$ cat src/rtl/ahb_gpio.sv
// ahb_gpio: AHB-Lite GPIO slave with zero wait states.
//   Parameters: WIDTH    number of pins (1..32)
//               DOUT_RST reset value of DATAOUT
//   Bus ports : HCLK, HRESETn (sync, active low), HSEL, HREADY, HWRITE, HTRANS,
//               HSIZE, HADDR, HWDATA -> HREADYOUT (always 1), HRDATA
//   Pin ports : GPIO_IN (async) -> GPIO_OUT (DATAOUT), GPIO_OE (DIR), IRQ (|INTSTAT)
//   Registers : 0x00 DATAOUT, 0x04 DATAIN, 0x08 DIR, 0x0C OUTSET, 0x10 OUTCLR,
//               0x14 INTEN, 0x18 INTSTAT (W1C), 0x1C reserved
module ahb_gpio #(
  parameter int unsigned      WIDTH    = 8,
  parameter logic [WIDTH-1:0] DOUT_RST = '0
) (
  input  logic             HCLK,
  input  logic             HRESETn,
  input  logic             HSEL,
  input  logic             HREADY,
  input  logic             HWRITE,
  input  logic [1:0]       HTRANS,
  input  logic [2:0]       HSIZE,
  input  logic [31:0]      HADDR,
  input  logic [31:0]      HWDATA,
  output logic             HREADYOUT,
  output logic [31:0]      HRDATA,
  input  logic [WIDTH-1:0] GPIO_IN,
  output logic [WIDTH-1:0] GPIO_OUT,
  output logic [WIDTH-1:0] GPIO_OE,
  output logic             IRQ
);

  localparam logic [2:0] REG_DATAOUT = 3'd0;
  localparam logic [2:0] REG_DATAIN  = 3'd1;
  localparam logic [2:0] REG_DIR     = 3'd2;
  localparam logic [2:0] REG_OUTSET  = 3'd3;
  localparam logic [2:0] REG_OUTCLR  = 3'd4;
  localparam logic [2:0] REG_INTEN   = 3'd5;
  localparam logic [2:0] REG_INTSTAT = 3'd6;

  // Pending data-phase state captured in the address phase
  logic             wr_q, wr_d;
  logic             rd_q, rd_d;
  logic [2:0]       addr_q, addr_d;
  logic [3:0]       strb_q, strb_d;

  // Architectural registers and input path
  logic [WIDTH-1:0] dout_q, dout_d;
  logic [WIDTH-1:0] dir_q, dir_d;
  logic [WIDTH-1:0] inten_q, inten_d;
  logic [WIDTH-1:0] intstat_q, intstat_d;
  logic [WIDTH-1:0] sync1_q, sync2_q, prev_q;

  logic             addr_act_c;
  logic [3:0]       strb_c;
  logic [31:0]      lane_mask_c;
  logic [WIDTH-1:0] wbits_c;
  logic [WIDTH-1:0] rise_c;
  logic [31:0]      rdata_c;
  logic             unused_c;

  assign addr_act_c = HSEL & HREADY & HTRANS[1];

  // Little-endian byte strobes; misaligned or oversized transfers get none
  always_comb begin
    strb_c = 4'b0000;
    unique case (HSIZE)
      3'd0: strb_c = 4'b0001 << HADDR[1:0];
      3'd1: if (!HADDR[0]) strb_c = HADDR[1] ? 4'b1100 : 4'b0011;
      3'd2: if (HADDR[1:0] == 2'b00) strb_c = 4'b1111;
      default: strb_c = 4'b0000;
    endcase
  end

  // Address-phase capture; held while another slave stalls HREADY
  always_comb begin
    wr_d   = wr_q;
    rd_d   = rd_q;
    addr_d = addr_q;
    strb_d = strb_q;
    if (HREADY) begin
      wr_d = addr_act_c & HWRITE;
      rd_d = addr_act_c & ~HWRITE;
      if (addr_act_c) begin
        addr_d = HADDR[4:2];
        strb_d = strb_c;
      end
    end
  end

  assign lane_mask_c = {{8{strb_q[3]}}, {8{strb_q[2]}}, {8{strb_q[1]}}, {8{strb_q[0]}}};
  assign wbits_c     = HWDATA[WIDTH-1:0] & lane_mask_c[WIDTH-1:0];
  assign rise_c      = sync2_q & ~prev_q;

  // Data-phase register update; a new edge beats a same-cycle W1C
  always_comb begin
    dout_d    = dout_q;
    dir_d     = dir_q;
    inten_d   = inten_q;
    intstat_d = intstat_q;
    if (wr_q) begin
      unique case (addr_q)
        REG_DATAOUT: dout_d    = (dout_q & ~lane_mask_c[WIDTH-1:0]) | wbits_c;
        REG_DIR:     dir_d     = (dir_q & ~lane_mask_c[WIDTH-1:0]) | wbits_c;
        REG_OUTSET:  dout_d    = dout_q | wbits_c;
        REG_OUTCLR:  dout_d    = dout_q & ~wbits_c;
        REG_INTEN:   inten_d   = (inten_q & ~lane_mask_c[WIDTH-1:0]) | wbits_c;
        REG_INTSTAT: intstat_d = intstat_q & ~wbits_c;
        default:     ;
      endcase
    end
    intstat_d = intstat_d | (rise_c & inten_q);
  end

  always_ff @(posedge HCLK) begin
    if (!HRESETn) begin
      wr_q      <= 1'b0;
      rd_q      <= 1'b0;
      addr_q    <= '0;
      strb_q    <= '0;
      dout_q    <= DOUT_RST;
      dir_q     <= '0;
      inten_q   <= '0;
      intstat_q <= '0;
      sync1_q   <= '0;
      sync2_q   <= '0;
      prev_q    <= '0;
    end else begin
      wr_q      <= wr_d;
      rd_q      <= rd_d;
      addr_q    <= addr_d;
      strb_q    <= strb_d;
      dout_q    <= dout_d;
      dir_q     <= dir_d;
      inten_q   <= inten_d;
      intstat_q <= intstat_d;
      sync1_q   <= GPIO_IN;
      sync2_q   <= sync1_q;
      prev_q    <= sync2_q;
    end
  end

  // Read mux driven only by registered read state
  always_comb begin
    rdata_c = 32'h0;
    if (rd_q) begin
      unique case (addr_q)
        REG_DATAOUT: rdata_c = 32'(dout_q);
        REG_DATAIN:  rdata_c = 32'(sync2_q);
        REG_DIR:     rdata_c = 32'(dir_q);
        REG_INTEN:   rdata_c = 32'(inten_q);
        REG_INTSTAT: rdata_c = 32'(intstat_q);
        default:     rdata_c = 32'h0;
      endcase
    end
  end

  assign HRDATA    = rdata_c;
  assign HREADYOUT = 1'b1;
  assign GPIO_OUT  = dout_q;
  assign GPIO_OE   = dir_q;
  assign IRQ       = |intstat_q;

  assign unused_c = ^{HADDR[31:5], HWDATA, lane_mask_c, HTRANS[0]};

endmodule

$ cat config.mk
export PLATFORM = ihp-sg13g2
export DESIGN_NAME = ahb_gpio
export DESIGN_NICKNAME = d
export VERILOG_FILES = /design/src/rtl/ahb_gpio.sv
export SDC_FILE = /design/constraint.sdc
export NUM_CORES = 1
export LEC_CHECK = 0
export BUFFER_PORTS_ARGS = -buffer_cell sg13g2_buf_4
export CAP_MARGIN = 20
export CORE_MARGIN = 22
export CORE_UTILIZATION = 50
export DETAILED_ROUTE_END_ITERATION = 7
export MAX_ROUTING_LAYER = Metal4
export PLACE_DENSITY = 0.82
export RECOVER_POWER = 50
export SETUP_SLACK_MARGIN = 0.05
export SLEW_MARGIN = 20
export SYNTH_ARGS = -nofsm -noshare
export SYNTH_HDL_FRONTEND = slang
export SYNTH_SLANG_ARGS = --single-unit
$ cat constraint.sdc
create_clock -name HCLK -period 1.4 [get_ports HCLK]
set_input_delay 0 -clock HCLK [delete_from_list [all_inputs] [get_ports HCLK]]
set_output_delay 0 -clock HCLK [all_outputs]
set_load 0.02 [all_outputs]
==> flow_summary.toml <==
[outcome]
status = "finished with violations"
violations = "fanout limit"

[clock_tree]
cts_root_buf = "buf_4"
cts_buffer_depth = 2
cts.clk_slew.worst_paths_ps = 30
clock-sinks = 62
htreeDepth = 4
clock_latency_ps = 330
postCtsSetupBuffers = 0
cts_tree = "done"
cts_inserted_buffers = 17

[critical_path]
crit_slowest_cell = "dfrbpq_1"
critPathMaxFanout = 8
critical_path.max_stage_delay_ps = 190
r2r_slack_ps = 260
endpoint_kind = "primary output"
crit_required_ps = 1400
cp_cell_sequence = "buf_2 > nor2b_1 > buf_4 > nand3_1 > o21ai_1 > buf_4"
critPathKind = "flop to primary output"
cp_common_cell = "buf_4"
critPathLaunchType = "flop"
crit_arrival_ps = 1300

[floorplanning]
die_x_um = 149.6
chipHeight_um = 149.6
start_util_pct = 52.00
dieArea_um2 = 22390
io_pins = 132
core-area_um2 = 10730
tap_cells = 0
num_rows = 27

[global_routing]
grt_pass1_wl_mm = 18.19
grt.overflow.total = 0
grt_pass1_vias = 2657
grt_max_degree = 17
grt_use_total_pct = 10.44
antenna_found_initial = 0

[finish]
area_delta_synth_final_pct = 35.35
stdcell_count = 474
drive_gt1_share_pct = 14.35
fin_area_um2 = 7552
nets = 556
diodes = 0

[route]
drtPass1Iterations = 4
drc = 0
final_antenna_net_count = 0
num_vias = 2518
vias_per_cell = 5.312
drt_iter0_drc = 213
wirelength_mm = 11.67
wl_per_cell_um = 24.62

[timing]
min_period_ps = 1298
maxSlewHeadroom_pct = 83.70
finalHoldViolCount = 0
fin_crit_sh_pct = 92.74
tns_ps = 0
setup_viol = 0
rsz0062_at_grt = "yes"
worstMarginPinSlew_ps = 408.6
drv_fanout = 1
fmax_mhz = 770.2
skew_ps = 7.972
finalMaxSlewViolations = 0

[placed_design]
gp_congestion = 0.6712
dpl_cell_area_um2 = 6846
io_buffers = 54
dp_hpwl_mm = 8.919
dp_cells = 430

[worst_hold_path]
hold_class = "primary input to flop"

[synth]
ys_warn_count = 1
ys_ff_latch = 62
yosys_most_used_dff = "dfrbpq_1"
syn_inst = 305
ys_seq_area_share_pct = 54.44
syn-cell-area_um2 = 5579
netlist_top_cells_area = "dfrbpq_1 54%, mux2_1 11%, and2_1 7.2%"
synth_cell_types = 31
synth_top_area_share_pct = 54.44
synth_area_per_cell_um2 = 18.29
synth_area_leader_cell = "dfrbpq_1"

[power_and_ir_drop]
p_leak_uw = 0.2494
peakVddDrop_mv = 4.711
power_uw = 4012
swShare_pct = 15.19
powerDensity_nw_per_um2 = 531.2
p_comb_share_pct = 5.7
internal_power_uw = 3402
p_switching_uw = 609.5
pwr-share-clk_pct = 33.5
pwr-share-seq_pct = 60.9

[job]
max_cap_viol_count = 0
## flip-flops by register name, summed over array words and instances (netlist names), 3 cells and up
name and flops:
sync2_q 8, intstat_q 8, sync1_q 8, GPIO_OUT 8, prev_q 8, addr_q 3
inten_q 8, GPIO_OE 8
## cell type report
class                   count  area, um2
multi-input cells         186       2097
inverters                  17      105.2
flip-flops and latches     62       3039
clock inverters             2      10.89
fillers                   501       3177
tie cells                  87      631.4
clock buffers              17      391.9
repair buffers            103       1276
## cells in the final DEF, fill, tap and decap left out, drive strengths merged
| cell | Yosys | final |
|---|---|---|
| o21ai | 13 | 13 |
| mux2 | 33 | 33 |
| a21oi | 15 | 15 |
| nor2b | 2 | 2 |
| nand3 | 5 | 5 |
| or2 | 3 | 3 |
| dlygate4sd3 | 0 | 25 |
| nor2 | 8 | 8 |
| dfrbpq | 62 | 62 |
| nand2 | 17 | 17 |
| nand2b | 3 | 3 |
| nand3b | 9 | 9 |
| and2 | 44 | 44 |
| a21o | 6 | 6 |
| nor4 | 5 | 5 |
| a221oi | 7 | 7 |
| nand4 | 1 | 1 |
| tiehi | 1 | 63 |
| tielo | 1 | 24 |
| buf | 38 | 95 |
| inv | 17 | 19 |
| nor3 | 3 | 3 |
| a22oi | 12 | 12 |
## synth_stat cells, types with 2 or more instances
| master | number |
|---|---|
| dfrbpq_1 | 62 |
| and2_1 | 44 |
| buf_1 | 34 |
| mux2_1 | 33 |
| inv_1 | 16 |
| nand2_1 | 16 |
| a21oi_1 | 14 |
| o21ai_1 | 13 |
| a22oi_1 | 12 |
| nand3b_1 | 9 |
| a221oi_1 | 7 |
| nor2_1 | 7 |
| a21o_1 | 6 |
| nand3_1 | 5 |
| nor4_1 | 4 |
| nand2b_1 | 3 |
| or2_1 | 3 |
| buf_2 | 2 |
| nor2b_1 | 2 |
| nor3_1 | 2 |
## power groups by stage
stage	combinational [uW]	sequential, uW	clock [uW]
floorplan	121	2460	0
global placement	173	2460	0
detailed placement	176	2460	0
CTS	218	2440	1370
global route	249	2440	1440
finish	227	2440	1340
## cells by family after synthesis
logic type      share of synthesized area [%]
compound gates                          10.17
mux                                     10.73
simple gates                            16.68
buf+inv                                 7.708
flops                                   54.44
other cells                            0.2602
## final timing paths
check	start	end	cells past startpoint
setup / recovery	addr_q[0]	HRDATA[4]	6
hold / removal	HTRANS[1]	rd_q	5
setup reg to reg	addr_q[0]	addr_q[0]	5
hold reg to reg	sync1_q[0]	sync2_q[0]	1
## stage by stage
stage          hold slack [ps]  worst slack (ps)  util [%]
6_report                 101.9             101.6     70.39
5_1_grt                  99.20             14.46     70.39
4_1_cts                  84.67             56.04     71.40
3_5_place_dp             157.6             229.3     63.81
3_3_place_gp             155.1             242.2     63.81
2_1_floorplan            91.28             315.6         -
## repair_timing
action,in CTS,in global routing
setup endpoints to repair,8,8
hold buffers,25,0
resized for setup,2,6
hold endpoints to repair,46,0
## routing by layer
metal	track usage, %	wire (um)
Metal2	19.39	6225
Metal3	11.38	4944
Metal4	0.2524	501
Metal5	-	0
## worst max-delay path: cells and delay by family, from the launching register on
family                 cells  cell delay (ps)
buffers and inverters      3              430
DFF                        1              190
AOI/OAI and AO/OA          1               80
and+or+nand+nor            2              270
No activity file was read; power rests on OpenSTA's default activity.
